File: config.mk
export PLATFORM = asap7
export DESIGN_NAME = capture_page_sequencer
export DESIGN_NICKNAME = d
export VERILOG_FILES = /design/src/rtl/capture_pkg.sv /design/src/rtl/capture_page_sequencer_tracker.sv /design/src/rtl/capture_page_sequencer.sv
export SDC_FILE = /design/constraint.sdc
export NUM_CORES = 1
export LEC_CHECK = 0
export BUFFER_PORTS_ARGS = -buffer_cell BUFx2_ASAP7_75t_R
export CAP_MARGIN = 5
export CORE_MARGIN = 1
export CORE_UTILIZATION = 36
export CORNER = TC
export DETAILED_ROUTE_END_ITERATION = 8
export PLACE_DENSITY_LB_ADDON = 0.3
export SYNTH_ARGS = -nofsm -noshare
export SYNTH_HDL_FRONTEND = slang
export SYNTH_SLANG_ARGS = --single-unit
File: constraint.sdc
# times in ps, capacitances in fF
create_clock -name clk -period 370 [get_ports clk]
set_input_delay 74 -clock clk [delete_from_list [all_inputs] [get_ports clk]]
set_output_delay 74 -clock clk [all_outputs]
set_load 5 [all_outputs]
File: src/rtl/capture_pkg.sv
// rtl/capture_pkg.sv - shared state encoding, page descriptor and address-width helper for the capture sequencer
package capture_pkg;

    typedef enum logic [1:0] {
        S_IDLE  = 2'd0,
        S_FILL  = 2'd1,
        S_STALL = 2'd2,
        S_FLUSH = 2'd3
    } state_t;

    localparam int LEN_W = 16;

    typedef struct packed {
        logic             bank;
        logic [LEN_W-1:0] len;
    } page_desc_t;

    function automatic int page_aw(input int depth);
        return $clog2(depth);
    endfunction

endpackage

File: src/rtl/capture_page_sequencer_tracker.sv
// rtl/capture_page_sequencer_tracker.sv - two-bank pending-page tracker, offers the oldest pending page first
module page_bank_tracker
    import capture_pkg::*;
#(
    parameter int PAGE_AW = 4
) (
    input  logic             clk,
    input  logic             reset,
    input  logic             mark_valid,
    input  page_desc_t       mark_desc,
    input  logic             page_ack,
    output logic             page_ready,
    output logic             page_bank,
    output logic [PAGE_AW:0] page_len,
    output logic [1:0]       pending_after_ack
);

    logic [1:0]       pending;
    logic [PAGE_AW:0] len_q [2];
    logic             older;
    logic             sel;
    logic [1:0]       mark_vec;
    logic             unused_desc;

    assign unused_desc = ^mark_desc.len[LEN_W-1:PAGE_AW+1];

    // The ack is applied before a new mark so a bank can be freed and re-filled on one edge.
    always_comb begin
        sel               = (&pending) ? older : pending[1];
        pending_after_ack = pending;
        if (page_ack && (|pending)) begin
            pending_after_ack[sel] = 1'b0;
        end
        mark_vec = '0;
        if (mark_valid) begin
            mark_vec[mark_desc.bank] = 1'b1;
        end
    end

    always_ff @(posedge clk) begin
        if (reset) begin
            pending  <= '0;
            older    <= 1'b0;
            len_q[0] <= '0;
            len_q[1] <= '0;
        end else begin
            pending <= pending_after_ack | mark_vec;
            if (mark_valid) begin
                len_q[mark_desc.bank] <= mark_desc.len[PAGE_AW:0];
                if (pending_after_ack[~mark_desc.bank]) begin
                    older <= ~mark_desc.bank;
                end
            end
        end
    end

    assign page_ready = |pending;
    assign page_bank  = page_ready & sel;
    assign page_len   = page_ready ? len_q[sel] : '0;

endmodule

File: src/rtl/capture_page_sequencer.sv
// rtl/capture_page_sequencer.sv - ping-pong capture page sequencer; CAPTURE_SAMPLE_CNT_EN enables the total_samples counter
module capture_page_sequencer
    import capture_pkg::*;
#(
    parameter int  SAMPLE_W   = 32,
    parameter int  PAGE_DEPTH = 16,
    parameter int  POST_W     = 16,
    localparam int PAGE_AW    = page_aw(PAGE_DEPTH)
) (
    input  logic                clk,
    input  logic                reset,
    input  logic                idle,
    input  logic                pre_trigger,
    input  logic                post_trigger,
    input  logic                sample_valid,
    input  logic [SAMPLE_W-1:0] sample_data,
    input  logic                trig_pulse,
    input  logic [POST_W-1:0]   post_count,
    output logic                buf_we,
    output logic [PAGE_AW:0]    buf_addr,
    output logic [SAMPLE_W-1:0] buf_wdata,
    output logic                page_ready,
    output logic                page_bank,
    output logic [PAGE_AW:0]    page_len,
    input  logic                page_ack,
    output logic                page_full,
    output logic                complete,
    output logic                overrun,
    output logic                trig_bank,
    output logic [PAGE_AW-1:0]  trig_offset,
    output logic [31:0]         total_samples
);

    state_t             state;
    state_t             state_next;
    logic [PAGE_AW-1:0] offset;
    logic               bank;
    logic               pre_q;
    logic               trig_seen;
    logic [POST_W-1:0]  remaining;
    logic [POST_W-1:0]  load_rem;

    logic               accept;
    logic               drop;
    logic               start;
    logic               flush_done;
    logic               close_full;
    logic               trig_load;
    logic               rem_dec;
    logic               done;
    logic               blocked;
    logic               ack_blocker;
    logic               mark_valid;
    page_desc_t         mark_desc;
    logic [1:0]         pending_after_ack;

    always_ff @(posedge clk) begin
        if (reset) begin
            state <= S_IDLE;
        end else begin
            state <= state_next;
        end
    end

    always_comb begin
        state_next = state;
        case (state)
            S_IDLE: begin
                if (start) state_next = S_FILL;
            end
            S_FILL: begin
                if (accept && done) begin
                    state_next = S_FLUSH;
                end else if (close_full && blocked) begin
                    state_next = S_STALL;
                end else if (idle) begin
                    state_next = S_IDLE;
                end
            end
            S_STALL: begin
                if (ack_blocker) state_next = S_FILL;
            end
            S_FLUSH: begin
                if (flush_done) state_next = S_IDLE;
            end
            default: state_next = S_IDLE;
        endcase
    end

    always_comb begin
        accept     = 1'b0;
        drop       = 1'b0;
        start      = 1'b0;
        flush_done = 1'b0;
        case (state)
            S_IDLE:  start      = pre_trigger & ~pre_q;
            S_FILL:  accept     = sample_valid & (pre_trigger | post_trigger);
            S_STALL: drop       = sample_valid & (pre_trigger | post_trigger);
            S_FLUSH: flush_done = ~page_ready;
            default: ;
        endcase
    end

    // The trigger sample itself counts toward post_count, so the load already includes it.
    always_comb begin
        load_rem       = (post_count == '0) ? '0 : post_count - POST_W'(1);
        close_full     = accept & (offset == PAGE_AW'(PAGE_DEPTH - 1));
        trig_load      = accept & trig_pulse & pre_trigger & ~trig_seen;
        rem_dec        = accept & post_trigger & trig_seen & (remaining != '0);
        done           = trig_load ? (load_rem == '0) : (rem_dec & (remaining == POST_W'(1)));
        blocked        = pending_after_ack[~bank];
        ack_blocker    = page_ack & page_ready & (page_bank == bank);
        mark_valid     = close_full | (accept & done);
        mark_desc.bank = bank;
        mark_desc.len  = LEN_W'({1'b0, offset}) + LEN_W'(1);
    end

    always_ff @(posedge clk) begin
        if (reset) begin
            buf_we      <= 1'b0;
            buf_addr    <= '0;
            buf_wdata   <= '0;
            page_full   <= 1'b0;
            complete    <= 1'b0;
            overrun     <= 1'b0;
            trig_bank   <= 1'b0;
            trig_offset <= '0;
            offset      <= '0;
            bank        <= 1'b0;
            remaining   <= '0;
            trig_seen   <= 1'b0;
            pre_q       <= 1'b0;
        end else begin
            buf_we    <= accept;
            page_full <= close_full;
            complete  <= flush_done;
            pre_q     <= pre_trigger;
            if (accept) begin
                buf_addr  <= {bank, offset};
                buf_wdata <= sample_data;
            end
            if (start) begin
                offset    <= '0;
                bank      <= 1'b0;
                remaining <= '0;
                overrun   <= 1'b0;
                trig_seen <= 1'b0;
            end else begin
                if (accept) begin
                    offset <= offset + PAGE_AW'(1);
                    if (close_full) bank <= ~bank;
                end
                if (trig_load) begin
                    trig_seen   <= 1'b1;
                    trig_bank   <= bank;
                    trig_offset <= offset;
                    remaining   <= load_rem;
                end else if (rem_dec) begin
                    remaining <= remaining - POST_W'(1);
                end
                if (drop) overrun <= 1'b1;
            end
        end
    end

    page_bank_tracker #(
        .PAGE_AW (PAGE_AW)
    ) u_tracker (
        .clk               (clk),
        .reset             (reset),
        .mark_valid        (mark_valid),
        .mark_desc         (mark_desc),
        .page_ack          (page_ack),
        .page_ready        (page_ready),
        .page_bank         (page_bank),
        .page_len          (page_len),
        .pending_after_ack (pending_after_ack)
    );

`ifdef CAPTURE_SAMPLE_CNT_EN
    logic [31:0] sample_cnt;

    always_ff @(posedge clk) begin
        if (reset || start) begin
            sample_cnt <= '0;
        end else if (accept) begin
            sample_cnt <= sample_cnt + 32'd1;
        end
    end

    assign total_samples = sample_cnt;
`else
    assign total_samples = '0;
`endif

endmodule

File: asap7_excerpts/config.mk
# From asap7/config.mk (excerpt)
# The design's config.mk overrides what is set with ?=.
export DONT_USE_CELLS          = *x1p*_ASAP7* *xp*_ASAP7*
export DONT_USE_CELLS          += SDF* ICG*
export MIN_ROUTING_LAYER       ?= M2
export MIN_CLK_ROUTING_LAYER   ?= M4
export MAX_ROUTING_LAYER       ?= M7
File: asap7_excerpts/tech.lef
# From asap7/lef/asap7_tech_1x_201209.lef (excerpt)
LAYER M1
  TYPE ROUTING ;
  DIRECTION VERTICAL ;
  PITCH 0.036 ;
  WIDTH 0.018 ;
END M1
LAYER M2
  TYPE ROUTING ;
  DIRECTION HORIZONTAL ;
  WIDTH 0.018 ;
  PITCH 0.045 0.036 ;
END M2
LAYER M3
  TYPE ROUTING ;
  DIRECTION VERTICAL ;
  PITCH 0.036 ;
  WIDTH 0.018 ;
END M3
LAYER M4
  TYPE ROUTING ;
  DIRECTION HORIZONTAL ;
  PITCH 0.048 ;
  WIDTH 0.024 ;
END M4
LAYER M5
  TYPE ROUTING ;
  DIRECTION VERTICAL ;
  PITCH 0.048 ;
  WIDTH 0.024 ;
END M5
LAYER M6
  TYPE ROUTING ;
  DIRECTION HORIZONTAL ;
  PITCH 0.064 ;
  WIDTH 0.032 ;
END M6
LAYER M7
  TYPE ROUTING ;
  DIRECTION VERTICAL ;
  PITCH 0.064 ;
  WIDTH 0.032 ;
  TYPE ROUTING ;
  DIRECTION VERTICAL ;
END M7
# From asap7/lef/asap7sc7p5t_28_R_1x_220121a.lef (excerpt)
SITE asap7sc7p5t
  CLASS CORE ;
  SIZE 0.054 BY 0.270 ;
END asap7sc7p5t
File: asap7_excerpts/setRC.tcl
# From asap7/setRC.tcl (excerpt)
# Resistance in kohm and capacitance in fF, per um of wire. Final timing uses extracted values instead.
set_layer_rc -layer M2 -resistance 4.62311E-02 -capacitance 1.84542E-01
set_layer_rc -layer M3 -resistance 3.63251E-02 -capacitance 1.53955E-01
set_layer_rc -layer M4 -resistance 2.03083E-02 -capacitance 1.89434E-01
set_layer_rc -layer M5 -resistance 1.93005E-02 -capacitance 1.71593E-01
set_layer_rc -layer M6 -resistance 1.18619E-02 -capacitance 1.76146E-01
set_layer_rc -layer M7 -resistance 1.25311E-02 -capacitance 1.47030E-01
set_wire_rc -signal -resistance 3.23151E-02 -capacitance 1.73323E-01
set_wire_rc -clock -resistance 5.13971E-02 -capacitance 1.44549E-01
File: asap7_excerpts/cells.lib
/* Excerpt of the cell library that the flow read, with its values unchanged. Cells: for some kinds
   of gate, the type with the most instances after synthesis (run 1). Some cells of the worst setup
   path after synthesis (run 1) are included. Delay tables are given for some arcs of that path. All
   files have the units and conditions of the first. Everything else is left out. */
/* asap7/lib/NLDM/asap7sc7p5t_INVBUF_RVT_TT_nldm_220122.lib.gz */
library (asap7sc7p5t_INVBUF_RVT_TT_nldm_211120) {
  delay_model : table_lookup;
  capacitive_load_unit (1,ff);
  leakage_power_unit : "1pW";
  time_unit : "1ps";
  voltage_unit : "1V";
  nom_temperature : 25;
  nom_voltage : 0.7;
  operating_conditions (PVT_0P7V_25C) {
    process : 1;
    temperature : 25;
    voltage : 0.7;
  }
  cell (INVx1_ASAP7_75t_R) {
    area : 0.04374;
    leakage_power () {
      value : 51.1588;
    }
    pin (Y) {
      direction : output;
      function : "!A";
      max_capacitance : 46.08;
    }
    pin (A) {
      direction : input;
      capacitance : 0.619928;
      rise_capacitance : 0.619928;
      fall_capacitance : 0.619647;
    }
  }
}
/* asap7/lib/NLDM/asap7sc7p5t_OA_RVT_TT_nldm_211120.lib.gz */
library (asap7sc7p5t_OA_RVT_TT_nldm_211120) {
  lu_table_template (delay_template_7x7_x1) {
    variable_1 : input_net_transition;
    variable_2 : total_output_net_capacitance;
  }
  cell (OA211x2_ASAP7_75t_R) {
    area : 0.11664;
    leakage_power () {
      value : 158.446;
    }
    pin (Y) {
      direction : output;
      function : "(A1 * B * C) + (A2 * B * C)";
      max_capacitance : 92.16;
    }
    pin (A1) {
      direction : input;
      capacitance : 0.488092;
      rise_capacitance : 0.483123;
      fall_capacitance : 0.488092;
    }
    pin (A2) {
      direction : input;
      capacitance : 0.516908;
      rise_capacitance : 0.516651;
      fall_capacitance : 0.516908;
    }
    pin (B) {
      direction : input;
      capacitance : 0.393812;
      rise_capacitance : 0.393812;
      fall_capacitance : 0.387549;
    }
    pin (C) {
      direction : input;
      capacitance : 0.404454;
      rise_capacitance : 0.404454;
      fall_capacitance : 0.395856;
    }
  }
  cell (OAI21x1_ASAP7_75t_R) {
    area : 0.11664;
    pin (Y) {
      direction : output;
      function : "(!A1 * !A2) + (!B)";
      max_capacitance : 46.08;
      timing () {
        related_pin : "A2";
        timing_sense : negative_unate;
        timing_type : combinational;
        cell_rise (delay_template_7x7_x1) {
          index_1 ("5, 10, 20, 40, 80, 160, 320");
          index_2 ("0.72, 1.44, 2.88, 5.76, 11.52, 23.04, 46.08");
          values ( \
            "10.3322, 13.1683, 18.7966, 29.9517, 52.2451, 96.7766, 185.788", \
            "11.6909, 14.5349, 20.1832, 31.3675, 53.6559, 98.1501, 187.188", \
            "14.1583, 17.2087, 22.8561, 34.0502, 56.3046, 100.952, 189.98", \
            "17.7709, 21.4119, 27.9083, 39.3948, 61.8334, 106.403, 195.057", \
            "22.9054, 27.3503, 35.5232, 49.1045, 72.5953, 117.166, 206.036", \
            "29.9966, 36.0839, 46.4939, 63.1631, 91.4179, 138.746, 228.205", \
            "40.5997, 48.6266, 61.9226, 83.4973, 119.041, 175.968, 270.975" \
          );
        }
      }
    }
    pin (A1) {
      direction : input;
      capacitance : 1.1124;
      rise_capacitance : 1.1124;
      fall_capacitance : 1.09705;
    }
    pin (A2) {
      direction : input;
      capacitance : 0.952497;
      rise_capacitance : 0.952497;
      fall_capacitance : 0.952422;
    }
    pin (B) {
      direction : input;
      capacitance : 1.25069;
      rise_capacitance : 1.24855;
      fall_capacitance : 1.25069;
    }
  }
}
/* asap7/lib/NLDM/asap7sc7p5t_SEQ_RVT_TT_nldm_220123.lib */
library (asap7sc7p5t_SEQ_RVT_TT_nldm_220123) {
  cell (DFFHQNx1_ASAP7_75t_R) {
    area : 0.2916;
    leakage_power () {
      value : 229.737;
    }
    pin (QN) {
      direction : output;
      function : "IQN";
      max_capacitance : 46.08;
    }
    pin (CLK) {
      direction : input;
      capacitance : 0.474736;
      rise_capacitance : 0.474467;
      fall_capacitance : 0.474736;
    }
    pin (D) {
      direction : input;
      capacitance : 0.558822;
      rise_capacitance : 0.558822;
      fall_capacitance : 0.555706;
    }
    ff (IQN,IQNN) {
      clocked_on : "CLK";
      next_state : "!D";
    }
  }
}
/* asap7/lib/NLDM/asap7sc7p5t_SIMPLE_RVT_TT_nldm_211120.lib.gz */
library (asap7sc7p5t_SIMPLE_RVT_TT_nldm_211120) {
  lu_table_template (delay_template_7x7_x1) {
    variable_1 : input_net_transition;
    variable_2 : total_output_net_capacitance;
  }
  cell (AND5x2_ASAP7_75t_R) {
    area : 0.2916;
    pin (Y) {
      direction : output;
      function : "(A * B * C * D * E)";
      max_capacitance : 368.64;
      timing () {
        related_pin : "D";
        timing_sense : positive_unate;
        timing_type : combinational;
        cell_fall (delay_template_7x7_x1) {
          index_1 ("5, 10, 20, 40, 80, 160, 320");
          index_2 ("5.76, 11.52, 23.04, 46.08, 92.16, 184.32, 368.64");
          values ( \
            "34.9187, 44.9196, 64.0214, 101.744, 176.804, 326.629, 626.093", \
            "36.5739, 46.5772, 65.6818, 103.387, 178.466, 328.287, 627.747", \
            "40.091, 50.0823, 69.1961, 106.909, 181.982, 331.855, 631.272", \
            "47.4615, 57.4731, 76.5663, 114.263, 189.339, 339.165, 638.633", \
            "60.086, 70.1114, 89.2266, 126.94, 201.97, 351.881, 651.3", \
            "77.7431, 88.0389, 107.274, 145.062, 220.161, 369.971, 669.425", \
            "103.144, 113.988, 133.354, 170.979, 246.06, 396.063, 695.51" \
          );
        }
      }
    }
    pin (A) {
      direction : input;
      capacitance : 0.997415;
      rise_capacitance : 0.99156;
      fall_capacitance : 0.997415;
    }
    pin (B) {
      direction : input;
      capacitance : 0.948971;
      rise_capacitance : 0.948971;
      fall_capacitance : 0.914831;
    }
    pin (C) {
      direction : input;
      capacitance : 0.977818;
      rise_capacitance : 0.977818;
      fall_capacitance : 0.94302;
    }
    pin (D) {
      direction : input;
      capacitance : 0.947618;
      rise_capacitance : 0.947618;
      fall_capacitance : 0.90668;
    }
    pin (E) {
      direction : input;
      capacitance : 0.934934;
      rise_capacitance : 0.934934;
      fall_capacitance : 0.895598;
    }
  }
  cell (OR2x6_ASAP7_75t_R) {
    area : 0.17496;
    pin (Y) {
      direction : output;
      function : "(A) + (B)";
      max_capacitance : 184.32;
      timing () {
        related_pin : "A";
        timing_sense : positive_unate;
        timing_type : combinational;
        cell_fall (delay_template_7x7_x1) {
          index_1 ("5, 10, 20, 40, 80, 160, 320");
          index_2 ("2.88, 5.76, 11.52, 23.04, 46.08, 92.16, 184.32");
          values ( \
            "25.1434, 27.985, 32.5486, 40.1013, 53.568, 79.1701, 129.806", \
            "26.7125, 29.6136, 34.1391, 41.7202, 55.1795, 80.7945, 131.432", \
            "29.6756, 32.5145, 37.0775, 44.6663, 58.1319, 83.7574, 134.376", \
            "36.1893, 39.0127, 43.5743, 51.1818, 64.6291, 90.2598, 140.875", \
            "45.9048, 48.8801, 53.6171, 61.3159, 74.9359, 100.526, 151.067", \
            "58.9686, 62.2323, 67.1847, 75.298, 89.0105, 114.691, 165.29", \
            "76.1115, 79.7713, 85.3962, 93.9634, 107.972, 133.645, 184.145" \
          );
        }
      }
    }
    pin (A) {
      direction : input;
      capacitance : 1.01676;
      rise_capacitance : 1.01676;
      fall_capacitance : 1.01614;
    }
    pin (B) {
      direction : input;
      capacitance : 1.00292;
      rise_capacitance : 0.98079;
      fall_capacitance : 1.00292;
    }
  }
}
# The excerpt's cells in the synthesized netlist (run 1)
[synth_cell_usage]
columns = ["lib_cell", "n", "total_area_um2"]
rows = [
  ["DFFHQNx1", 84, 24.494],
  ["INVx1", 70, 3.062],
  ["OA211x2", 59, 6.882],
  ["OAI21x1", 16, 1.866],
  ["AND5x2", 1, 0.292],
  ["OR2x6", 1, 0.175],
  ["types not in the excerpt (28)", 324, 31.143],
  ["all cells", 555, 67.914],
]

# Worst setup path after synthesis (run 1), arc by arc
# No wires, ideal clock.
[synth_launch]
path_type = "input port to flip-flop"
port_arrival_ps = 74.0
[synth_path_arcs]
columns = ["lib_cell", "arc", "edges", "in_slew_ps", "load_fF", "cell_delay_ps", "t_out_ps"]
rows = [
  ["BUFx6f", "A -> Y", "fall -> fall", 0.0, 5.25, 15.9, 89.9],
  ["OR4x1", "A -> Y", "fall -> fall", 10.7, 1.20, 35.4, 125.3],
  ["BUFx6f", "A -> Y", "fall -> fall", 17.5, 8.38, 24.3, 149.6],
  ["OR2x6", "A -> Y", "fall -> fall", 14.3, 3.14, 28.2, 177.9],
  ["OR4x1", "C -> Y", "fall -> fall", 11.7, 0.94, 38.6, 216.4],
  ["OA211x2", "C -> Y", "fall -> fall", 15.6, 0.91, 39.1, 255.5],
  ["AND5x2", "D -> Y", "fall -> fall", 13.8, 4.29, 35.3, 290.9],
  ["BUFx6f", "A -> Y", "fall -> fall", 20.4, 6.54, 24.1, 315.0],
  ["OAI21x1", "A2 -> Y", "fall -> rise", 12.3, 4.41, 26.7, 341.7],
  ["AO21x1", "A1 -> Y", "rise -> rise", 45.2, 0.56, 23.0, 364.7],
]
[synth_path_end]
arrival_ps = 364.7
required_ps = 349.9
slack_ps = -14.8

==> results of run 1 <==
state kept, by name (all words and copies together), names as in the netlist, 2 cells and up:
name / flops
buf_wdata: 32
remaining: 16
u_tracker.len_q: 10
buf_addr: 5
offset: 4
trig_offset: 4
state: 2
u_tracker.pending: 2
power groups by stage:
stage                     combinational [mW]  clock [mW]  sequential [mW]
after global routing                   0.177       0.173            0.306
after detailed placement               0.169           0            0.317
after global placement                 0.168           0            0.317
after CTS                              0.170       0.166            0.305
final                                  0.169       0.163            0.305
after floorplan                        0.131           0            0.315
stage by stage:
step	cell area [µm²]	setup slack [ps]
after floorplan	69.4	-10.4
after detailed placement	79.8	-26.3
final	81.4	26.1
after global routing	81.4	12.9
after global placement	79.8	-20.9
after CTS	81.4	3.20
layer usage:
| layer | wire length, µm | vias to the layer above | share of wire |
|---|---|---|---|
| M7 | 0 | - | 0 |
| M4 | 144 | 72 | 0.096 |
| M6 | 0 | 0 | 0 |
| M5 | 74 | 0 | 0.050 |
| M2 | 618 | 2700 | 0.41 |
| M3 | 656 | 306 | 0.44 |
| M1 | - | 2111 | - |
worst max path at each step:
stage	start	endpoint	slack, ps
floorplan	post_count[0]	u_tracker.older	-10
global placement	post_count[7]	u_tracker.older	-21
detailed placement	post_count[2]	u_tracker.len_q[0][2]	-26
CTS	u_tracker.pending[1]	page_len[1]	3
global route	u_tracker.pending[1]	page_len[2]	13
finish	u_tracker.pending[1]	page_len[1]	26
layout make-up:
cell class	instances	share of cell area
Clock buffer	14	0.0179
Inverter	71	0.0383
Tie cell	32	0.0172
Timing Repair Buffer	160	0.153
Tap cell	100	0.0358
Clock inverter	2	0.00233
Sequential cell	84	0.301
Multi-Input combinational cell	336	0.434
synth_stat cells (2+ instances only):
cell and count:
OAI22x1 2, AO32x1 3, XNOR2x2 8, NAND2x1 24, OR2x2 42, NOR2x1 23
OA211x2 59, OR5x1 3, AND4x1 12, AND2x2 13, BUFx2 59, AOI21x1 15
AND5x1 4, AOI211x1 6, OA21x2 14, AO21x1 27, OAI21x1 16, OR3x1 23
INVx1 70, AND3x1 18, XOR2x2 7, OR4x1 9, DFFHQNx1 84, BUFx6f 4
worst reg2reg max path: stages (launching register included):
cell and delay, ps:
DFFHQNx1 75, AND4x1 43, AND5x1 45, NOR2x1 16, AND4x1 27, OR2x2 45, OAI21x1 40, AO21x1 30
timing repair:
item                       CTS  global route
gates resized for setup      0             1
hold buffers                 0             0
setup endpoints to repair    0             5
cells by family after synthesis:
logic type / synth area share
and+or+nand+nor: 0.239
buffers and inverters: 0.118
AOI/OAI and AO/OA: 0.246
DFF: 0.361
other: 0.000644
xor gates and xnor gates: 0.0354
==> impl_metrics.yaml, run 1 <==
outcome:
  outcome: "completed"
clocking:
  clkSinkCount: 84
  post-cts-setup-buffers: 0
  path_clk_slew_ps: 27
  cts_root_buf: "BUFx4"
  clock_path_buffers: 2
  h-tree-depth: 3
  clkLatencyLatePin_ps: 65
  numCtsBuffers: 9
  cts_tree: "done"
sta:
  fin_crit_ps: 344
  finalSetupTns_ps: 0
  rsz0062_at_grt: "no"
  finalMaxSlewViolations: 0
  tightest_slew_ps: 124
  finClkSkew_ps: 4.63
  setup_viol: 0
  fmax_mhz: 2910
  finalHoldViolations: 0
  fin_crit_sh: 0.930
  slew_headroom: 0.612
  hold_slack_ps: 38.5
detailed_routing:
  ant_nets: 0
  wirelength_mm: 1.49
  dr_total_vias: 5189
  dr.pass1.iters: 4
  via_per_inst: 6.49
  drc: 0
  wl_per_cell_um: 1.87
  drt_iter0_drc: 99
cells_and_area:
  regArea_um2: 24.5
  layout-drive-gt1-share: 0.466
  final_common_cell: "BUFx2"
  multi_input_area_um2: 35.4
  final_nets: 750
  layout_common_cells: "BUFx2, DFFHQNx1, INVx1"
  finalCoreUtilization: 0.442
  instances_no_fill: 799
  area_delta_synth_final_pct: 19.9
  diodes: 0
  nFillCells: 935
hold_path:
  worstHoldEndpoint: "pre_q"
  holdPathStages: 2
  hold_path.class: "in -> reg"
  hold_start: "pre_trigger"
power:
  combPwrFrac: 0.265
  clock_power_share: 0.256
  swShare: 0.314
  p_leak_nw: 80.7
  vdd_ir_drop_max_v: 0.00213
  p_sw_mw: 0.200
  intPower_mw: 0.436
  power_density_nw_per_um2: 7810
  seqPwrFrac: 0.479
  finalPower_mw: 0.636
worst_setup_path:
  path_buf_inv: 2
  worst-endpoint-arrival_ps: 270
  regToRegEndpoint: "u_tracker.len_q[0][2]"
  crit_fanout: 7
  cp.depth: 5
  critPathCaptureType: "output pin"
  crit_chain: "AO21x2 -> INVx2 -> OR3x1 -> OAI21x1 -> BUFx2"
  r2r_cells: 7
  regToRegStartpoint: "remaining[12]"
  worstSetupStartpointType: "register"
  cp_top_family: "flip-flops"
  crit_path_top_delay_cell: "DFFHQNx1"
  r2r_setup_slack_ps: 39
  crit_required_ps: 296
  cpPeakStageDelay_ps: 67
  worstSetupPathType: "reg -> out"
global_routing:
  use_m2: 0.174
  grt_max_degree: 49
  globalRouteOverflowTotal: 0
  grt.m3_usage: 0.134
  gr-usage-all-layers: 0.0733
  grt_first_pass_wirelength_mm: 2.36
  grt_use_m4: 0.0217
  grt_busiest_layer: "M2"
  grt_pass1_vias: 4899
die:
  num_io_pins: 141
  design.die.area_um2: 248
  start_util: 0.368
  rows: 50
  dieWidth_um: 15.7
  die-height_um: 15.7
  core-area_um2: 184
job:
  cap_violations: 0
yosys:
  yosysSeqAreaShare: 0.361
  synth_area_leaders: "DFFHQNx1, OA211x2, BUFx2, OR2x2, INVx1"
  yosysTopAreaCell: "DFFHQNx1"
  syn_avg_cell_area_um2: 0.122
  synthFlopType: "DFFHQNx1"
  synth_area_um2: 67.9
  synth_top_area_share: 0.361
  yosys_warnings: 1
  synth-async-reset-ratio: 0
  ys_types: 34
  syn_inst: 555
  ys_ff_latch: 84
placement:
  place_inst: 783
  io_buffer_count: 108
  place_congestion: 0.575
  hpwl_mm: 1.15
Note: power is estimated with default switching activity, not from simulation.
==> run 2, diff against run 1 <==
--- a/config.mk
+++ b/config.mk
@@ -12,6 +12,7 @@
 export CORNER = TC
 export DETAILED_ROUTE_END_ITERATION = 8
 export PLACE_DENSITY_LB_ADDON = 0.3
+export RECOVER_POWER = 100
 export SYNTH_ARGS = -nofsm -noshare
 export SYNTH_HDL_FRONTEND = slang
 export SYNTH_SLANG_ARGS = --single-unit
==> run 2 against run 1 <==
  * Flip-flop and latch count stayed put
  * Power hardly changed
  * Register-to-register slack worse by 13 ps
  * Critical path depth is 4 higher
  * Design area is 0.50% lower
  * Non-clock buffer count stayed put
  * Largest cell class unchanged
==> impl_metrics.yaml, run 2 (synthesis results as in run 1) <==
placement:
  io_buffer_count: 108
  place_inst: 783
  hpwl_mm: 1.15
  place_congestion: 0.575
  placed_area_um2: 79.8
sta:
  fin_crit_ps: 359
  finalSetupTns_ps: 0
  finalHoldViolations: 0
  rsz0062_at_grt: "no"
  fin_crit_sh: 0.969
  tightest_slew_ps: 176
  setup_viol: 0
  fmax_mhz: 2790
  slew_headroom: 0.449
  finalMaxSlewViolations: 0
  finClkSkew_ps: 4.30
die:
  die-height_um: 15.7
  core-area_um2: 184
  num_io_pins: 141
  rows: 50
  dieWidth_um: 15.7
  design.die.area_um2: 248
  start_util: 0.368
worst_setup_path:
  worstSetupPathType: "in -> reg"
  worstSetupStartpointType: "primary input"
  r2r_cells: 7
  crit_path_top_delay_cell: "AND5x1"
  crit_required_ps: 422
  crit_chain: "BUFx2 -> OR4x1 -> BUFx6f -> OR2x2 -> OR4x1 -> OA211x2 -> AND5x1 -> OAI21x1 -> AO21x1"
  regToRegStartpoint: "state[0]"
  cpPeakStageDelay_ps: 56
  crit_fanout: 16
  cp_top_family: "simple AND/OR/NAND/NOR gates"
  worst-endpoint-arrival_ps: 410
  crit_path_start: "post_count[2]"
  path_buf_inv: 2
  cpMostUsedCell: "OR4x1"
  critPathCaptureType: "register"
  cp.depth: 9
detailed_routing:
  drc: 0
  ant_nets: 0
  wirelength_mm: 1.49
  via_per_inst: 6.45
  dr_total_vias: 5151
  dr.pass1.iters: 3
  wl_per_cell_um: 1.87
  drt_iter0_drc: 97
cells_and_area:
  area_delta_synth_final_pct: 19.3
  final_nets: 750
  top_register: "buf_wdata"
  fin_area_um2: 81.0
  reg.largest.list: "buf_wdata: 32 flops, remaining: 16 flops, u_tracker.len_q: 10 flops"
  layout-drive-gt1-share: 0.465
  largest_reg_flops: 32
  instances_no_fill: 799
  layout_common_cells: "BUFx2, DFFHQNx1, INVx1"
  diodes: 0
  final_common_cell: "BUFx2"
clocking:
  cts_hold_buf: 0
  clock_path_buffers: 2
  cts_root_buf: "BUFx4"
  cts_resized: 0
  post-cts-setup-buffers: 0
  cts_tree: "done"
  clkSinkCount: 84
  clkLatencyLatePin_ps: 65
  path_clk_slew_ps: 25
  numCtsBuffers: 9
  h-tree-depth: 3
global_routing:
  grt.m3_usage: 0.134
  grt_first_pass_wirelength_mm: 2.36
  use_m2: 0.174
  grt_pass1_vias: 4899
  grt_use_m4: 0.0217
  grt_max_degree: 49
  globalRouteOverflowTotal: 0
  grt_busiest_layer: "M2"
  gr-usage-all-layers: 0.0733
power:
  p_leak_nw: 79.8
  seqPwrFrac: 0.479
  p_sw_mw: 0.200
  vdd_ir_drop_max_v: 0.00213
  power_density_nw_per_um2: 7850
  intPower_mw: 0.436
  clock_power_share: 0.256
  combPwrFrac: 0.265
  swShare: 0.315
hold_path:
  hold_path.class: "in -> reg"
  holdPathStages: 2
  hold_start: "pre_trigger"
job:
  cap_violations: 0
outcome:
  outcome: "completed"
==> run 2: power groups by stage <==
stage / Combinational [mW] / Clock (mW) / Sequential [mW]
2_1_floorplan: 0.131 / 0 / 0.315
3_3_place_gp: 0.168 / 0 / 0.317
3_5_place_dp: 0.169 / 0 / 0.317
4_1_cts: 0.170 / 0.166 / 0.305
5_1_grt: 0.176 / 0.173 / 0.306
6_report: 0.168 / 0.163 / 0.305
==> run 2: area by class of cell <==
cell class                      count  area [µm²]
Timing Repair Buffer              160        12.3
Clock buffer                       14        1.46
Tap cell                          100        2.92
Fill cell                         942         103
Sequential cell                    84        24.5
Multi-Input combinational cell    336        35.1
Clock inverter                      2       0.190
Tie cell                           32        1.40
Inverter                           71        3.12
==> run 2: worst paths after layout <==
kind,to,slack [ps]
worst max register to register,u_tracker.len_q[1][2],25
worst max-delay path,u_tracker.len_q[0][2],11
worst min register to register,trig_seen,56
worst min-delay path,pre_q,39
==> run 2: metal layers <==
metal / up-vias / routed length (µm)
M4: 67 / 147
M6: 0 / 0
M7: - / 0
M1: 2111 / -
M5: 0 / 73
M2: 2682 / 617
M3: 291 / 653
==> run 2: through the flow <==
| stage | util | hold slack (ps) | power (mW) | worst slack (ps) |
|---|---|---|---|---|
| floorplan | - | 54.0 | 0.446 | -10.4 |
| global placement | 0.433 | 56.3 | 0.484 | -20.9 |
| detailed placement | 0.433 | 56.5 | 0.486 | -26.3 |
| CTS | 0.442 | 35.4 | 0.640 | 3.20 |
| global route | 0.439 | 32.7 | 0.655 | 8.81 |
| finish | 0.439 | 38.5 | 0.636 | 11.5 |
==> run 3, diff against run 2 <==
--- a/config.mk
+++ b/config.mk
@@ -15,4 +15,6 @@
 export RECOVER_POWER = 100
 export SYNTH_ARGS = -nofsm -noshare
 export SYNTH_HDL_FRONTEND = slang
+export SYNTH_HIERARCHICAL = 1
+export SYNTH_MINIMUM_KEEP_SIZE = 0
 export SYNTH_SLANG_ARGS = --single-unit
==> run 3 against run 2 <==
  * Synthesized cell count down 6.5%
  * Highest routed layer unchanged
  * First-iteration DRC count is 25% lower
  * Via count fell by 6.0%
  * Flip-flop and latch count unchanged
  * Largest cell class unchanged
  * Design area decreased by 2.6%
  * Global-route usage is 0.33 points lower
  * Critical endpoint is now u_tracker/len_q[0][2]
  * Routed wire length is 8.4% lower
  * Power shrank 0.81%
  * Clock skew about the same
  * Register-to-register slack better by 2 ps
  * Non-clock buffer count down 4
  * Combinational power decreased by 13%
==> impl_metrics.yaml, run 3 <==
outcome:
  outcome: "completed"
cells_and_area:
  final_common_cell: "BUFx2"
  largest_reg_flops: 32
  area_delta_synth_final_pct: 22.0
  regArea_um2: 24.5
  multi_input_area_um2: 33.0
  finalCoreUtilization: 0.447
  instances_no_fill: 760
  nFillCells: 894
  reg.largest.list: "buf_wdata: 32 flops, remaining: 16 flops, u_tracker/len_q: 10 flops"
  layout_common_cells: "BUFx2, DFFHQNx1, INVx1"
  diodes: 0
  top_register: "buf_wdata"
  final_nets: 714
  layout-drive-gt1-share: 0.502
worst_setup_path:
  regToRegEndpoint: "state[0]"
  regToRegStartpoint: "state[1]"
  r2r_cells: 8
  critPathCaptureType: "register"
  worstSetupPathType: "in -> reg"
  worst-endpoint-arrival_ps: 425
  crit_required_ps: 429
  r2r_setup_slack_ps: 28
  crit_fanout: 11
  worstSetupStartpointType: "primary input"
detailed_routing:
  dr.pass1.iters: 4
  via_per_inst: 6.37
  wl_per_cell_um: 1.80
  drt_iter0_drc: 73
  dr_total_vias: 4840
  ant_nets: 0
  drc: 0
  wirelength_mm: 1.37
power:
  power_density_nw_per_um2: 7990
  p_leak_nw: 78.4
  vdd_ir_drop_max_v: 0.00193
sta:
  finalHoldViolations: 0
  tightest_slew_ps: 165
  setup_viol: 0
  fin_crit_ps: 366
  finClkSkew_ps: 4.31
  slew_headroom: 0.485
  fmax_mhz: 2730
  rsz0062_at_grt: "yes"
  finalMaxSlewViolations: 0
  fin_crit_sh: 0.990
yosys:
  synth-async-reset-ratio: 0
  ys_types: 31
  yosysTopAreaCell: "DFFHQNx1"
  synth_top_area_share: 0.379
  synth_area_um2: 64.7
  yosysMostFrequentCell: "DFFHQNx1"
  yosys_warnings: 33
  synthFlopType: "DFFHQNx1"
  ys_ff_latch: 84
  syn_avg_cell_area_um2: 0.125
  synthTopCellsByCount: "DFFHQNx1, INVx1, OA211x2"
  synth_area_leaders: "DFFHQNx1, OA211x2, BUFx2, OR2x2, NAND2x1"
  syn_inst: 519
  yosysSeqAreaShare: 0.379
die:
  rows: 49
  start_util: 0.367
  die-height_um: 15.4
  core-area_um2: 176
  dieWidth_um: 15.4
  num_io_pins: 141
  design.die.area_um2: 237
clocking:
  clkLatencyLatePin_ps: 64
  cts_tree: "done"
  clkSinkCount: 84
  path_clk_slew_ps: 26
  clock_path_buffers: 2
  cts_root_buf: "BUFx4"
  h-tree-depth: 3
  cts_hold_buf: 0
  numCtsBuffers: 9
hold_path:
  hold_start: "pre_trigger"
  hold_path.class: "in -> reg"
  holdPathStages: 2
  worstHoldEndpoint: "pre_q"
global_routing:
  globalRouteOverflowTotal: 0
  grt_first_pass_wirelength_mm: 2.23
  grt_pass1_vias: 4588
  grt_max_degree: 43
  gr-usage-all-layers: 0.0700
placement:
  io_buffer_count: 108
  place_inst: 744
  hpwl_mm: 1.05
  place_congestion: 0.533
job:
  cap_violations: 0
-- run 3: changes by cell type in the layout (fill, tap and decap cells not counted), sizes merged, moves of 4 or more --
cell	before	now
AND2	13	18
AND4	12	7
AO21	27	13
BUF	174	170
INV	73	68
NAND2	24	34
NOR2	23	10
OA21	14	20
OAI21	16	7
OR3	23	14
XNOR2	8	12
-- run 3: area by class of cell --
class	count	share of cell area
Tie cell	32	0.0177
Timing Repair Buffer	156	0.155
Tap cell	98	0.0362
Sequential cell	84	0.310
Clock inverter	1	0.00148
Multi-Input combinational cell	308	0.418
Inverter	67	0.0373
Clock buffer	14	0.0236
-- run 3: power breakdown --
part,switching [mW],internal (mW)
Combinational,0.0845,0.0618
Clock,0.0914,0.0963
Sequential,0.00520,0.292
-- run 3: how the worst max path moves through the flow --
stage                  startpoint                    end  slack (ps)
floorplan           post_count[4]  u_tracker/len_q[0][0]         -78
global placement    post_count[4]  u_tracker/len_q[0][1]         -83
detailed placement  post_count[4]  u_tracker/len_q[0][2]         -90
CTS                 post_count[2]  u_tracker/len_q[1][1]          -7
global route        post_count[2]        u_tracker/older        -0.6
finish              post_count[2]  u_tracker/len_q[0][2]           4
-- run 3: repair_timing --
action,4_1_cts,5_1_grt
pin swaps,7,1
cloned,0,0
setup endpoints to repair,12,12
setup buffers,0,1
resized for setup,10,3
-- run 3: through the flow --
stage | cell area [µm²] | hold WS [ps] | TNS, ps | power (mW) | setup WS, ps
after floorplan | 66.1 | 51.7 | -798 | 0.418 | -78.4
after global placement | 76.4 | 54.1 | -969 | 0.454 | -83.1
after detailed placement | 76.4 | 54.6 | -1025 | 0.455 | -89.8
after CTS | 79.0 | 33.9 | -57.9 | 0.637 | -7.33
after global routing | 78.9 | 32.3 | -0.556 | 0.650 | -0.556
final | 78.9 | 36.9 | 0 | 0.631 | 3.67
-- run 3: critical path: stages --
cell	delay (ps)
BUFx12f	13
OR5x1	53
OR5x1	57
OR3x1	37
AND5x1	28
AND5x2	29
OR3x2	42
INVx2	13
OR2x6	28
NAND2x1	10
OA211x2	37
-- run 3: kinds of logic (layout without fill, tap and decap cells) --
logic type,after synthesis,count (layout),synth area share
XOR/XNOR,18,18,0.0446
AO/OA/AOI/OAI,127,127,0.225
buffers and inverters,126,238,0.116
AND/OR/NAND/NOR,163,163,0.235
other,1,32,0.000676
flip-flops,84,84,0.379
-- run 3: per-layer routing --
| metal | global-route usage | wire [µm] |
|---|---|---|
| M6 | 0 | 0 |
| M2 | 0.171 | 622 |
| M7 | 0 | 0 |
| M4 | 0.0197 | 99 |
| M5 | 0.0286 | 58 |
| M3 | 0.125 | 587 |
